==> src/rtl/sr_flag_pkg.sv <==
// Opcodes and toggle-decode helper shared by the set/reset flag bank.
package sr_flag_pkg;

    typedef enum logic [1:0] {
        OP_NOP = 2'b00,
        OP_SET = 2'b01,
        OP_CLR = 2'b10,
        OP_TOG = 2'b11
    } op_e;

    // Toggle enable that takes flag state q to the state the opcode asks for.
    function automatic logic flag_toggle(input op_e op, input logic q);
        logic t;
        case (op)
            OP_SET:  t = ~q;
            OP_CLR:  t = q;
            OP_TOG:  t = 1'b1;
            default: t = 1'b0;
        endcase
        return t;
    endfunction

endpackage

==> src/rtl/tff_cell.sv <==
// Single flag bit: T flop with async active-low reset and a sync clear.
module tff_cell (
    input  logic clk,
    input  logic reset_n,
    input  logic i_clr,
    input  logic i_t,
    output logic o_q
);

    logic r_q;

    always_ff @(posedge clk or negedge reset_n) begin
        if (!reset_n) begin
            r_q <= 1'b0;
        end else if (i_clr) begin
            r_q <= 1'b0;
        end else if (i_t) begin
            r_q <= ~r_q;
        end
    end

    assign o_q = r_q;

endmodule

==> src/rtl/sr_flag_arbiter.sv <==
// Round-robin arbitrated set/clear/toggle access to a bank of flag bits.
module sr_flag_arbiter
    import sr_flag_pkg::*;
#(
    parameter  int NREQ   = 4,
    parameter  int NFLAGS = 8,
    localparam int IDXW   = $clog2(NFLAGS),
    localparam int PW     = $clog2(NREQ)
) (
    input  logic                 clk,
    input  logic                 reset_n,
    input  logic [NREQ-1:0]      req_valid,
    input  logic [2*NREQ-1:0]    req_op,
    input  logic [IDXW*NREQ-1:0] req_idx,
    output logic [NREQ-1:0]      req_ready,
    input  logic                 clear_all,
    output logic [NFLAGS-1:0]    flags,
    output logic                 apply_valid,
    output logic [PW-1:0]        apply_id
);

    logic [PW-1:0]     r_ptr;
    logic              r_sv;
    op_e               r_op;
    logic [IDXW-1:0]   r_idx;
    logic [PW-1:0]     r_id;

    logic [NREQ-1:0]   w_grant;
    logic              w_found;
    logic [PW-1:0]     w_gid;
    op_e               w_op;
    logic [IDXW-1:0]   w_idx;
    logic [NFLAGS-1:0] w_t;
    logic [NFLAGS-1:0] w_q;

    // Scan from the pointer; first valid requester wins.
    always_comb begin
        int j;
        j       = 0;
        w_grant = '0;
        w_found = 1'b0;
        w_gid   = '0;
        w_op    = OP_NOP;
        w_idx   = '0;
        if (reset_n && !clear_all) begin
            for (int k = 0; k < NREQ; k++) begin
                j = int'(r_ptr) + k;
                if (j >= NREQ) j = j - NREQ;
                if (!w_found && req_valid[j]) begin
                    w_found    = 1'b1;
                    w_grant[j] = 1'b1;
                    w_gid      = PW'(j);
                    w_op       = op_e'(req_op[2*j +: 2]);
                    w_idx      = req_idx[IDXW*j +: IDXW];
                end
            end
        end
    end

    assign req_ready = w_grant;

    always_ff @(posedge clk or negedge reset_n) begin
        if (!reset_n) begin
            r_ptr <= '0;
            r_sv  <= 1'b0;
            r_op  <= OP_NOP;
            r_idx <= '0;
            r_id  <= '0;
        end else begin
            r_sv <= w_found;
            if (w_found) begin
                r_op  <= w_op;
                r_idx <= w_idx;
                r_id  <= w_gid;
                if (w_gid == PW'(NREQ - 1)) begin
                    r_ptr <= '0;
                end else begin
                    r_ptr <= w_gid + PW'(1);
                end
            end
        end
    end

    // Out-of-range indices match no cell, so they apply as a no-op.
    for (genvar f = 0; f < NFLAGS; f++) begin : g_flag
        assign w_t[f] = r_sv && (r_idx == IDXW'(f)) &&
                        flag_toggle(r_op, w_q[f]);

        tff_cell u_cell (
            .clk     (clk),
            .reset_n (reset_n),
            .i_clr   (clear_all),
            .i_t     (w_t[f]),
            .o_q     (w_q[f])
        );
    end

    assign flags       = w_q;
    assign apply_valid = r_sv & ~clear_all;
    assign apply_id    = r_id;

endmodule
==> config.mk <==
export PLATFORM = asap7
export DESIGN_NAME = sr_flag_arbiter
export DESIGN_NICKNAME = d
export VERILOG_FILES = /design/src/rtl/sr_flag_pkg.sv /design/src/rtl/tff_cell.sv /design/src/rtl/sr_flag_arbiter.sv
export SDC_FILE = /design/constraint.sdc
export NUM_CORES = 1
export LEC_CHECK = 0
export BUFFER_PORTS_ARGS = -buffer_cell BUFx2_ASAP7_75t_R
export CORE_ASPECT_RATIO = 1.25
export CORE_MARGIN = 1.5
export CORE_UTILIZATION = 55
export CORNER = WC
export DETAILED_ROUTE_END_ITERATION = 10
export GPL_TIMING_DRIVEN = 1
export MAX_ROUTING_LAYER = M5
export PLACE_DENSITY = 0.8
export SLEW_MARGIN = 0
export SYNTH_ARGS = -nofsm -noshare
export SYNTH_HDL_FRONTEND = slang
export SYNTH_SLANG_ARGS = --single-unit
==> constraint.sdc <==
# times in ps, capacitances in fF
create_clock -name clk -period 1310 [get_ports clk]
set_clock_uncertainty 15 [all_clocks]
set_input_delay 131 -clock clk [delete_from_list [all_inputs] [get_ports clk]]
set_output_delay 131 -clock clk [all_outputs]
set_load 0.5 [all_outputs]
# After elaboration in Yosys (flattened, before gate mapping)
# Index checks and enable logic that the tools add are counted.
word_totals:
  regBits: 18
  input_bits: 27
  output_inout_bits: 15
  wordCells: 190
op_classes:
  addsub: 8
  mul: 4
  n_lt_le_gt_ge: 12
  eq_ne: 11
  shifts: 8
  n_mux: 84
  n_bitwise: 13
  n_reduce_logical: 37
ops:
  columns: ["operator", "n"]
  rows:
  - ["$mux W32", 8]
  - ["$ge A32 B1 Y1 const B", 4]
  - ["$lt A32 B4 Y1 const B", 4]
  - ["$mul A3 B32 Y32 const A", 4]
  - ["$shiftx A12 B32 Y3", 4]
  - ["$shiftx A8 B32 Y2", 4]
  - ["$mux W1", 36]
  - ["$mux W4", 8]
  - ["$logic_and A1 B1 Y1", 24]
  - ["$pmux W1 S3", 8]
  - ["$mux W2", 11]
  - ["$reduce_bool A2 Y1", 8]
  - ["$mux W3", 5]
  - ["$eq A3 B3 Y1 const B", 4]
  - ["$or A4 B4 Y4", 3]
  - ["$sub A3 B3 Y4 const B", 3]
  - ["$ge A3 B3 Y1 const B", 3]
  - ["$not A1 Y1", 9]
  - ["$bmux W1 S2", 4]
  - ["$demux W1 S2", 4]
  - ["$add A2 B2 Y3 const B", 2]
  - ["$eq A2 B2 Y1 const B", 3]
  - ["$eq A3 B2 Y1 const B", 2]
  - ["$logic_not A1 Y1", 4]
  - ["other kinds (8)", 8]

# Logic depth before layout (Yosys ltp)
# Gate-level depths: netlist (run 1).
depth:
  ltp_word: 22
  depth_mapped: 8
  ltp_nobuf: 6

# Modules after synthesis
# A second synthesis (run 1) with hierarchy kept.
unflattened:
  cells_unflattened: 247
  area_unflattened_um2: 28.941
modules_own_cells:
  columns: ["mod", "instances", "cells_per_inst", "area_per_inst_um2", "seq_area_each_um2"]
  rows:
  - ["sr_flag_arbiter", 1, 207, 22.643, 3.791]
  - ["tff_cell", 8, 5, 0.787, 0.379]

# Worst setup path after synthesis (run 1)
# OpenSTA, ideal clock, no wires.
synth_timing:
  path_kind: "in2out"
  start: "input port req_valid[2]"
  end: "output port req_ready[2]"
  arrival_ps: 387.2
  required_ps: 1164.0
  path_slack_ps: 776.8
  cell_stages: 7
  n_path_buf: 1
  path_cell_list: "BUFx3 INVx1 OR5x1 AND2x2 NAND2x2 OAI21x1 AND2x2"
synth_between:
  elab_chain_cells: 17
  elab_cells_between_ends: 35
  cone_classes: "mux: 26; bitwise: 3; reduce/logical: 6"
synth_rtl:
  columns: ["item", "line_no", "text"]
  rows:
  - ["from (decl)", "sr_flag_arbiter.sv:12", "input logic [NREQ-1:0] req_valid,"]
  - ["$bmux W1 S2", "sr_flag_arbiter.sv:49", "if (!w_found && req_valid[j]) begin"]
  - ["$mux W1 (implied by the code) (2 in series)", "sr_flag_arbiter.sv:49", null]
  - ["$mux W1", "sr_flag_arbiter.sv:49", null]
  - ["$mux W1", "sr_flag_arbiter.sv:45", "if (reset_n && !clear_all) begin"]
  - ["$logic_not A1 Y1", "sr_flag_arbiter.sv:49", null]
  - ["$logic_and A1 B1 Y1", "sr_flag_arbiter.sv:49", null]
  - ["$mux W1", "sr_flag_arbiter.sv:49", null]
  - ["$mux W1", "sr_flag_arbiter.sv:45", null]
  - ["$logic_not A1 Y1", "sr_flag_arbiter.sv:49", null]
  - ["$logic_and A1 B1 Y1", "sr_flag_arbiter.sv:49", null]
  - ["$mux W1", "sr_flag_arbiter.sv:49", null]
  - ["$mux W1", "sr_flag_arbiter.sv:45", null]
  - ["$logic_not A1 Y1", "sr_flag_arbiter.sv:49", null]
  - ["$logic_and A1 B1 Y1", "sr_flag_arbiter.sv:49", null]
  - ["$mux W4 (*)", "sr_flag_arbiter.sv:49", null]
  - ["$mux W4 (*)", "sr_flag_arbiter.sv:45", null]
  - ["to (decl)", "sr_flag_arbiter.sv:15", "output logic [NREQ-1:0] req_ready,"]
# Mark *: on every way between the ends. The rest lies on a longest branch, timed or not. The select of a mux whose other input is x is not followed.

# Worst setup path in the final report (run 1)
layout_timing:
  start: "register r_ptr[0]"
  end: "output port req_ready[2]"
layout_between:
  elab_chain_cells: 20
  elab_cells_between_ends: 74
  cone_classes: "add/sub: 7; order compare: 12; mux: 42; bitwise: 3; reduce/logical: 10"
layout_rtl:
  columns: ["item", "line_no", "text"]
  rows:
  - ["from (decl)", "sr_flag_arbiter.sv:22", "logic [PW-1:0] r_ptr;"]
  - ["from (signal assigned)", "sr_flag_arbiter.sv:78", "r_ptr <= w_gid + PW'(1);"]
  - ["parallel branches: the longest is 18 deep, another holds $ge A32 B1 Y1", null, null]
  - ["$mux W4 (*)", "sr_flag_arbiter.sv:49", null]
  - ["$mux W4 (*)", "sr_flag_arbiter.sv:45", null]
# Mark *: on every way between the ends. The select of a mux whose other input is x is not followed.

==> results of run 1 <==
-- worst register-to-register path, stage by stage, from the launching register on --
cell	delay (ps)
DFFASRHQNx1	88
BUFx2	103
INVx2	131
OR5x1	93
AND2x2	41
NAND2x2	30
OA211x2	45
OA31x2	42
-- cell usage after synthesis, types with 4 or more instances --
library cell	number
BUFx2	16
DFFASRHQNx1	18
OR5x1	4
AO221x1	6
NAND2x1	18
OA21x2	6
OAI21x1	11
OR2x2	9
OR3x1	18
AOI21x1	9
INVx1	24
NOR2x1	15
AO21x1	28
OA31x2	4
AND2x2	19
AND3x1	10
OA211x2	13
-- cells by family after synthesis --
logic type | Yosys count
AO/OA/AOI/OAI | 83
other | 1
AND/OR/NAND/NOR | 97
buffers and inverters | 49
flip-flops | 18
-- per-stage QoR --
stage,util [%],power [mW],cell area (sq um)
floorplan,-,0.07139,28.99
global placement,64.03,0.07522,31.94
detailed placement,64.03,0.07555,31.94
CTS,64.82,0.08314,32.34
global route,64.82,0.08675,32.34
finish,64.82,0.08279,32.34
-- flip-flops by register name, summed over array words and instances (netlist names) --
register and count:
apply_id 2, g_flag.u_cell.o_q 8, r_idx 3, r_op 2, r_ptr 2, r_sv 1
-- per-layer routing --
metal	vias up	wire length [microns]
M6	0	0
M3	110	262
M1	923	-
M2	1142	210
M4	11	32
M5	0	13
M7	-	0
-- how the worst max path moves through the flow --
stage,from,endpoint,slack [ps],depth (start not counted)
after floorplan,req_valid[2],req_ready[2],777,7
after global placement,r_ptr[0],req_ready[2],601,8
after detailed placement,r_ptr[0],req_ready[2],595,8
after CTS,r_ptr[0],req_ready[2],511,8
after global routing,r_ptr[0],req_ready[2],481,8
final,r_ptr[0],req_ready[2],505,8
-- power by group through the flow --
stage	logic, mW	registers, mW	clock network, mW
final	0.0567	0.0184	0.00770
after global routing	0.0600	0.0187	0.00805
after CTS	0.0569	0.0184	0.00783
after detailed placement	0.0568	0.0188	0
after global placement	0.0565	0.0187	0
after floorplan	0.0529	0.0185	0
-- layout make-up --
class                      instances  share of cell area [%]
timing repair buffer              43                   9.693
inverter                          27                   3.787
tap                               58                   5.230
sequential                        18                   21.10
clock buffer                       4                   1.217
tie                               18                   2.435
multi-input combinational        180                   56.54
==> results.sh, run 1 <==
export IMPL_status="finished, final reports clean"
export IMPL_drive_above_1_share_pct=35.86
export IMPL_grt_pass1_wl_microns=863
export IMPL_powerDensity_nw_per_um2=2560
export IMPL_totalWireLength_microns=520
export IMPL_path_buf_inv=3
export IMPL_cts_resized=0
export IMPL_multi_input_area_sq_um=18.28
export IMPL_seqCellArea_sq_um=6.823
export IMPL_overflow=0
export IMPL_crit_type="register to output port"
export IMPL_via_per_inst=6.282
export IMPL_final_antenna_net_count=0
export IMPL_clock_fmax_mhz=1243
export IMPL_p_clk_share_pct=9.3
export IMPL_syn_inst=248
export IMPL_drtPass1Iterations=3
export IMPL_finalNonFillerCells=348
export IMPL_reg2reg_depth=7
export IMPL_synth_compound_area_share_pct=33.76
export IMPL_area_growth_pct=14.51
export IMPL_dieArea_sq_um=103.6
export IMPL_num_fill_cells=297
export IMPL_ys_ff_latch=18
export IMPL_synth_top_area_share_pct=24.16
export IMPL_gp_congestion=0.5269
export IMPL_layout_commonest_cell="BUFx2"
export IMPL_ys_warn_count=1
export IMPL_htreeDepth=1
export IMPL_syn_cell_area_sq_um=28.24
export IMPL_num_rows=29
export IMPL_grt_use_m3_pct=13.00
export IMPL_ioPinCount=42
export IMPL_finalMaxSlewViolations=0
export IMPL_synthXorXnorAreaFrac_pct=0
export IMPL_die_w_microns=9.409
export IMPL_critPathMaxFanout=36
export IMPL_ys_top_cells_by_area="DFFASRHQNx1, AO21x1, AND2x2"
export IMPL_layout_nets=318
export IMPL_clk_latency_ps=66
export IMPL_fp_coreArea_sq_um=49.89
export IMPL_synthAdderAreaFrac_pct=0
export IMPL_avgSynthCellArea_sq_um=0.1139
export IMPL_cts_root_buffer="BUFx2"
export IMPL_seqPwrFrac_pct=22.2
export IMPL_dp_slack_ps=595.5
export IMPL_crit_path_top_delay_cell="INVx2"
export IMPL_cpLargestDelayFamily="buffers and inverters"
export IMPL_portBuffers=41
export IMPL_clk_pin_slew_ps=47
export IMPL_max_stage_delay_ps=119
export IMPL_cts_buffer_depth=2
export IMPL_critical_path_arrival_ps=659
export IMPL_holdWs_ps=57.89
export IMPL_antenna_cells=0
export IMPL_p_switching_mw=0.03662
export IMPL_postCtsSetupBuffers=0
export IMPL_m2_usage_pct=13.90
export IMPL_place_inst=344
export IMPL_rsz0062_at_grt="false"
export IMPL_grt_max_degree=37
export IMPL_startpoint_type="register"
export IMPL_async_reset_ff_share_pct=100.0
export IMPL_place_detailed_hpwl_microns=428.7
export IMPL_grt_use_m4_pct=0.5531
export IMPL_internal_power_mw=0.04584
export IMPL_worst_ir_drop_vdd_mv=0.5764
export IMPL_comb_power_share_pct=68.4
export IMPL_grt_pass1_vias=2054
export IMPL_worst_r2r_setup_slack_ps=698
export IMPL_setup_viol=0
export IMPL_final_cell_mix="BUFx2, AO21x1, INVx1"
export IMPL_drv_cap=0
export IMPL_hold_viol=0
export IMPL_track_usage_pct=7.998
export IMPL_slew_limit_headroom_pct=31.00
export IMPL_setup_ws_ps=505.2
export IMPL_worstMarginPinSlew_ps=220.8
export IMPL_ys_seq_area_share_pct=24.16
export IMPL_busiest_layer="M2"
export IMPL_start_util_pct=56.60
export IMPL_numCtsBuffers=3
export IMPL_yosysTopAreaCell="DFFASRHQNx1"
export IMPL_regToRegEndpoint="r_idx[0]"
export IMPL_fin_crit_ps=804.8
export IMPL_path_cells="BUFx2 > INVx2 > OR5x1 > AND2x2 > NAND2x2 > OAI21x1 > AND2x2 > BUFx2"
export IMPL_crit_required_ps=1164
export IMPL_r2r_start="r_ptr[0]"
export IMPL_holdCritPathClass="primary input to async pin"
export IMPL_clock_sinks=18
export IMPL_dieHeight_microns=11.01
export IMPL_drtIter0Drc=54
export IMPL_swShare_pct=44.24
export IMPL_cts_hold_buf=0
export IMPL_wl_per_cell_microns=1.494
export IMPL_endpoint_kind="output port"
export IMPL_synth_simple_area_share_pct=30.98
export IMPL_ys_types=29
export IMPL_power_leakage_nw=327.0
export IMPL_synth_comb_area_leader="compound AO/OA/AOI/OAI gates"
export IMPL_routed_via_count=2186
export IMPL_tns_ps=0
export IMPL_drc=0
export IMPL_cts_tree="built"
export IMPL_fin_crit_sh_pct=61.44
export IMPL_synth_top_flop_cell="DFFASRHQNx1"
No activity file was read; power rests on OpenSTA's default activity.
==> inputs of run 2 (changes only) <==
--- a/config.mk
+++ b/config.mk
@@ -8,12 +8,12 @@
 export BUFFER_PORTS_ARGS = -buffer_cell BUFx2_ASAP7_75t_R
 export CORE_ASPECT_RATIO = 1.25
 export CORE_MARGIN = 1.5
-export CORE_UTILIZATION = 55
+export CORE_UTILIZATION = 51
 export CORNER = WC
 export DETAILED_ROUTE_END_ITERATION = 10
 export GPL_TIMING_DRIVEN = 1
 export MAX_ROUTING_LAYER = M5
-export PLACE_DENSITY = 0.8
+export PLACE_DENSITY = 0.78
 export SLEW_MARGIN = 0
 export SYNTH_ARGS = -nofsm -noshare
 export SYNTH_HDL_FRONTEND = slang
==> constraint.sdc (replaced) <==
# times in ps, capacitances in fF
create_clock -name clk -period 708 [get_ports clk]
set_clock_uncertainty 15 [all_clocks]
set_input_delay 70.8 -clock clk [delete_from_list [all_inputs] [get_ports clk]]
set_output_delay 70.8 -clock clk [all_outputs]
set_load 0.5 [all_outputs]
==> run 2 against run 1 <==
Flip-flop and latch count unchanged; core utilization decreased by 4.5 points; largest cell class unchanged; highest routed layer unchanged; first-iteration DRC count increased by 26%; routed wire length increased by 4.2%; register-to-register slack got worse by 530 ps; clock power increased by 88%; power increased by 86%.
==> results.sh, run 2 (synthesized netlist as in run 1, its figures left out) <==
export IMPL_status="finished, final reports clean"
export IMPL_dieHeight_microns=11.32
export IMPL_clk_pin_slew_ps=51
export IMPL_tns_ps=0
export IMPL_worst_ir_drop_vdd_mv=1.176
export IMPL_min_delay_start="clear_all"
export IMPL_seqCellArea_sq_um=6.823
export IMPL_dr_wl_m4_microns=32
export IMPL_routed_via_count=2278
export IMPL_start_util_pct=52.49
export IMPL_fp_coreArea_sq_um=53.80
export IMPL_place_detailed_hpwl_microns=448.4
export IMPL_layout_nets=319
export IMPL_holdCritPathClass="primary input to register"
export IMPL_ioPinCount=42
export IMPL_grt_max_degree=36
export IMPL_area_growth_pct=14.97
export IMPL_num_rows=30
export IMPL_multi_input_area_sq_um=18.28
export IMPL_setup_viol=0
export IMPL_clock_sinks=18
export IMPL_clk_latency_ps=67
export IMPL_critPathMaxFanout=30
export IMPL_drtPass1Iterations=4
export IMPL_rsz0062_at_grt="false"
export IMPL_wl_m2_microns=218
export IMPL_final_util_pct=60.35
export IMPL_die_w_microns=9.655
export IMPL_portBuffers=41
export IMPL_antenna_cells=0
export IMPL_cts_tree="built"
export IMPL_final_antenna_net_count=0
export IMPL_drtIter0Drc=68
export IMPL_num_fill_cells=315
export IMPL_dieArea_sq_um=109.3
export IMPL_critPathLaunch="r_ptr[1]"
export IMPL_fin_crit_ps=633.4
export IMPL_postCtsSetupBuffers=0
export IMPL_drive_above_1_share_pct=36.08
export IMPL_crit_type="register to output port"
export IMPL_final_cell_mix="BUFx2, AO21x1, INVx1"
export IMPL_top_layer="M5"
export IMPL_power_leakage_nw=327.9
export IMPL_htreeDepth=1
export IMPL_hold_viol=0
export IMPL_clock_fmax_mhz=1579
export IMPL_drv_cap=0
export IMPL_drc=0
export IMPL_overflow=0
export IMPL_layout_commonest_cell="BUFx2"
export IMPL_cts_buffer_depth=2
export IMPL_startpoint_type="register"
export IMPL_critical_path_arrival_ps=548
export IMPL_worstMarginPinSlew_ps=185.4
export IMPL_wl_per_cell_microns=1.544
export IMPL_totalWireLength_microns=542
export IMPL_powerDensity_nw_per_um2=4736
export IMPL_track_usage_pct=8.085
export IMPL_grt_pass1_vias=2119
export IMPL_finalMaxSlewViolations=0
export IMPL_gp_congestion=0.5361
export IMPL_crit_required_ps=622
export IMPL_dr_wl_m3_microns=271
export IMPL_numCtsBuffers=3
export IMPL_slew_limit_headroom_pct=42.05
export IMPL_cts_root_buffer="BUFx2"
export IMPL_grt_pass1_wl_microns=904
export IMPL_endpoint_kind="output port"
export IMPL_largest_reg_flops=8
export IMPL_r2r_start="r_ptr[1]"
export IMPL_fin_crit_sh_pct=89.46
export IMPL_via_per_inst=6.490
run 2: cell types whose count changed in the layout (fill, tap and decap cells not counted):
cell	previous run	this run
BUFx2	46	47
run 2: final timing paths:
kind                            slack (ps)                   end  cells past startpoint
max in group asynchronous              621               r_op[1]                      2
worst max register to register         171               r_op[1]                      6
worst min-delay path                    17  g_flag[0].u_cell.o_q                      3
worst max-delay path                    75          req_ready[2]                      6
worst min register to register          67           apply_id[0]                      1
min in group asynchronous               18  g_flag[5].u_cell.o_q                      2
run 2: timing repair:
| action | 4_1_cts | 5_1_grt |
|---|---|---|
| hold buffers | 1 | 0 |
| gates resized for setup | 0 | 0 |
| hold endpoints to repair | 10 | 0 |
run 2: layout make-up:
cell class	instances	share of cell area (%)
clock buffers	4	1.212
inverters	27	3.772
repair buffers	44	9.879
well taps	60	5.388
flip-flops and latches	18	21.01
multi-input cells	180	56.31
tie cells	18	2.425
run 2: where the power goes:
part	switching [mW]	total, mW	internal, mW	leakage [nW]
logic	0.0539	0.104	0.0494	282
clock network	0.00742	0.0145	0.00712	6.13
registers	0.00775	0.0356	0.0278	39.7
run 2: critical path: stages (launching register included):
cell         delay [ps]
DFFASRHQNx1         133
BUFx2               118
AND3x1               83
OAI21x1              25
OAI21x1              52
AND2x2               40
BUFx2                25
run 2: through the flow:
step	area (sq um)	std cells	worst slack [ps]	total power [mW]	hold WS, ps
floorplan	28.99	265	254.6	0.1318	27.55
global placement	32.00	346	170.2	0.1381	68.72
detailed placement	32.00	346	162.6	0.1396	69.12
CTS	32.47	351	75.98	0.1537	16.74
global route	32.47	351	51.68	0.1604	14.98
finish	32.47	351	74.63	0.1538	16.68
run 2: routing by layer:
layer / GRT usage (%) / vias to the layer above
M5: 2.303 / 0
M2: 13.84 / 1230
M1: - / 925
M7: - / -
M6: - / 0
M3: 13.08 / 107
M4: 0.6912 / 16
==> inputs of run 3 (changes only) <==
--- a/config.mk
+++ b/config.mk
@@ -6,14 +6,15 @@
 export NUM_CORES = 1
 export LEC_CHECK = 0
 export BUFFER_PORTS_ARGS = -buffer_cell BUFx2_ASAP7_75t_R
+export CELL_PAD_IN_SITES_DETAIL_PLACEMENT = 1
+export CELL_PAD_IN_SITES_GLOBAL_PLACEMENT = 2
 export CORE_ASPECT_RATIO = 1.25
 export CORE_MARGIN = 1.5
-export CORE_UTILIZATION = 51
+export CORE_UTILIZATION = 31
 export CORNER = WC
 export DETAILED_ROUTE_END_ITERATION = 10
 export GPL_TIMING_DRIVEN = 1
-export MAX_ROUTING_LAYER = M5
-export PLACE_DENSITY = 0.78
+export PLACE_DENSITY_LB_ADDON = 0.1
 export SLEW_MARGIN = 0
 export SYNTH_ARGS = -nofsm -noshare
 export SYNTH_HDL_FRONTEND = slang
==> run 3 against run 2 <==
Sequential power fell by 2%; cell area rose by 1.8%; sequential share of layout area fell by 0.38 points; die area rose by 44%; register-to-register slack improved by 6 ps; clock power barely moved; flip-flop and latch count did not move; critical endpoint unchanged; final cell count rose by 5.4%; power rose by 0.60%; global-route usage fell by 3.1 points; non-clock buffer count rose by 1.
==> results.sh, run 3 (synthesized netlist as in run 1, its figures left out) <==
export IMPL_gp_congestion=0.5036
export IMPL_status="finished, final reports clean"
export IMPL_dieArea_sq_um=157.7
export IMPL_dp_slack_ps=168.7
export IMPL_path_cells="BUFx2 > OR3x1 > AO21x1 > NAND2x2 > OAI21x1 > AND2x2 > BUFx2"
export IMPL_clk_latency_ps=67
export IMPL_holdCritPathClass="primary input to register"
export IMPL_grt_max_degree=36
export IMPL_crit_top_cell="BUFx2"
export IMPL_layout_commonest_cell="BUFx2"
export IMPL_largest_reg_flops=8
export IMPL_cts_buffer_depth=2
export IMPL_grt_pass1_wl_microns=1045
export IMPL_final_antenna_net_count=0
export IMPL_num_rows=39
export IMPL_wl_per_cell_microns=1.724
export IMPL_clock_sinks=18
export IMPL_critPathMaxFanout=35
export IMPL_portBuffers=41
export IMPL_antenna_cells=0
export IMPL_endpoint_kind="output port"
export IMPL_min_to="g_flag[0].u_cell.o_q"
export IMPL_start_util_pct=31.63
export IMPL_crit_required_ps=622
export IMPL_drv_cap=0
export IMPL_hold_viol=0
export IMPL_layout_nets=320
export IMPL_r2r_start="r_ptr[0]"
export IMPL_design_area_sq_um=33.07
export IMPL_powerDensity_nw_per_um2=4678
export IMPL_setup_viol=0
export IMPL_clock_fmax_mhz=1604
export IMPL_worst_ir_drop_vdd_mv=1.203
export IMPL_via_per_inst=6.086
export IMPL_reg2reg_depth=7
export IMPL_ioPinCount=42
export IMPL_path_buf_inv=2
export IMPL_setup_ws_ps=84.70
export IMPL_drtIter0Drc=63
export IMPL_cpLargestDelayFamily="simple AND/OR/NAND/NOR gates"
export IMPL_dieHeight_microns=13.67
export IMPL_power_leakage_nw=328.8
export IMPL_worst_r2r_setup_slack_ps=177
export IMPL_die_w_microns=11.54
export IMPL_placed_cell_area_sq_um=32.60
export IMPL_cts_tree="built"
export IMPL_finalMaxSlewViolations=0
export IMPL_critical_path_arrival_ps=538
export IMPL_tns_ps=0
export IMPL_totalWireLength_microns=638
export IMPL_min_path_cells=3
export IMPL_final_cell_mix="BUFx2, AO21x1, INVx1"
export IMPL_cts_resized=0
export IMPL_worstMarginPinSlew_ps=203.2
export IMPL_fp_coreArea_sq_um=89.27
export IMPL_place_detailed_hpwl_microns=531.2
export IMPL_regToRegEndpoint="r_idx[1]"
export IMPL_cts_root_buffer="BUFx2"
export IMPL_final_util_pct=37.04
export IMPL_drc=0
export IMPL_crit_path_top_delay_cell="DFFASRHQNx1"
export IMPL_overflow=0
export IMPL_startpoint_type="register"
export IMPL_fin_crit_ps=623.3
export IMPL_drtPass1Iterations=3
export IMPL_rsz0062_at_grt="false"
export IMPL_fin_crit_sh_pct=88.04
export IMPL_area_growth_pct=17.09
export IMPL_clk_pin_slew_ps=48
export IMPL_crit_type="register to output port"
export IMPL_track_usage_pct=4.995
export IMPL_routed_via_count=2252
export IMPL_htreeDepth=1
export IMPL_slew_limit_headroom_pct=36.49
export IMPL_grt_pass1_vias=2198
export IMPL_drive_above_1_share_pct=36.30
export IMPL_min_delay_start="clear_all"
export IMPL_numCtsBuffers=3
export IMPL_max_stage_delay_ps=110
-- run 3: cell types whose count changed in the layout (fill, tap and decap cells not counted) --
cell	previous run	this run
BUFx2	47	48
-- run 3: power by group --
group / internal [mW] / leakage (nW) / switching [mW]
combinational: 0.0498 / 283 / 0.0554
clock: 0.00712 / 6.13 / 0.00726
sequential: 0.0278 / 39.7 / 0.00699
total: 0.0848 / 329 / 0.0696
-- run 3: repair_timing --
| item | in CTS | in global routing |
|---|---|---|
| hold buffers | 1 | 0 |
| hold endpoints to repair | 18 | 0 |
| setup buffers | 0 | 0 |
-- run 3: final cells by class --
cell class	count	area, sq um
fillers	589	56.21
multi-input cells	180	18.28
flip-flops and latches	18	6.823
repair buffers	45	3.281
well taps	78	2.274
inverters	27	1.225
tie cells	18	0.7873
clock buffers	4	0.3937
-- run 3: worst max-delay path by stage --
stage               startpoint  cells past startpoint      endpoint  slack [ps]
finish                r_ptr[0]                      7  req_ready[2]          85
global route          r_ptr[0]                      7  req_ready[2]          58
CTS                   r_ptr[0]                      7  req_ready[2]          79
detailed placement    r_ptr[0]                      7  req_ready[2]         169
global placement      r_ptr[0]                      7  req_ready[2]         171
floorplan             r_ptr[1]                      7  req_ready[2]         255
-- run 3: routing by layer --
layer / up-vias / wire [microns] / GRT usage (%)
M1: 927 / - / -
M5: 0 / 32 / 2.046
M3: 71 / 330 / 11.02
M2: 1229 / 250 / 10.27
M7: - / 0 / 0
M6: 0 / 0 / 0
M4: 25 / 25 / 0.8252
-- run 3: through the flow --
stage          power [mW]  cells  hold WS (ps)
2_1_floorplan      0.1318    265         27.55
3_3_place_gp       0.1419    365         68.93
3_5_place_dp       0.1423    365         68.99
4_1_cts            0.1567    370         16.74
5_1_grt            0.1635    370         17.25
6_report           0.1547    370         17.14
-- run 3: worst min-delay path, stage by stage --
cell and delay [ps]:
BUFx2 26, OR3x1 24, INVx1 10
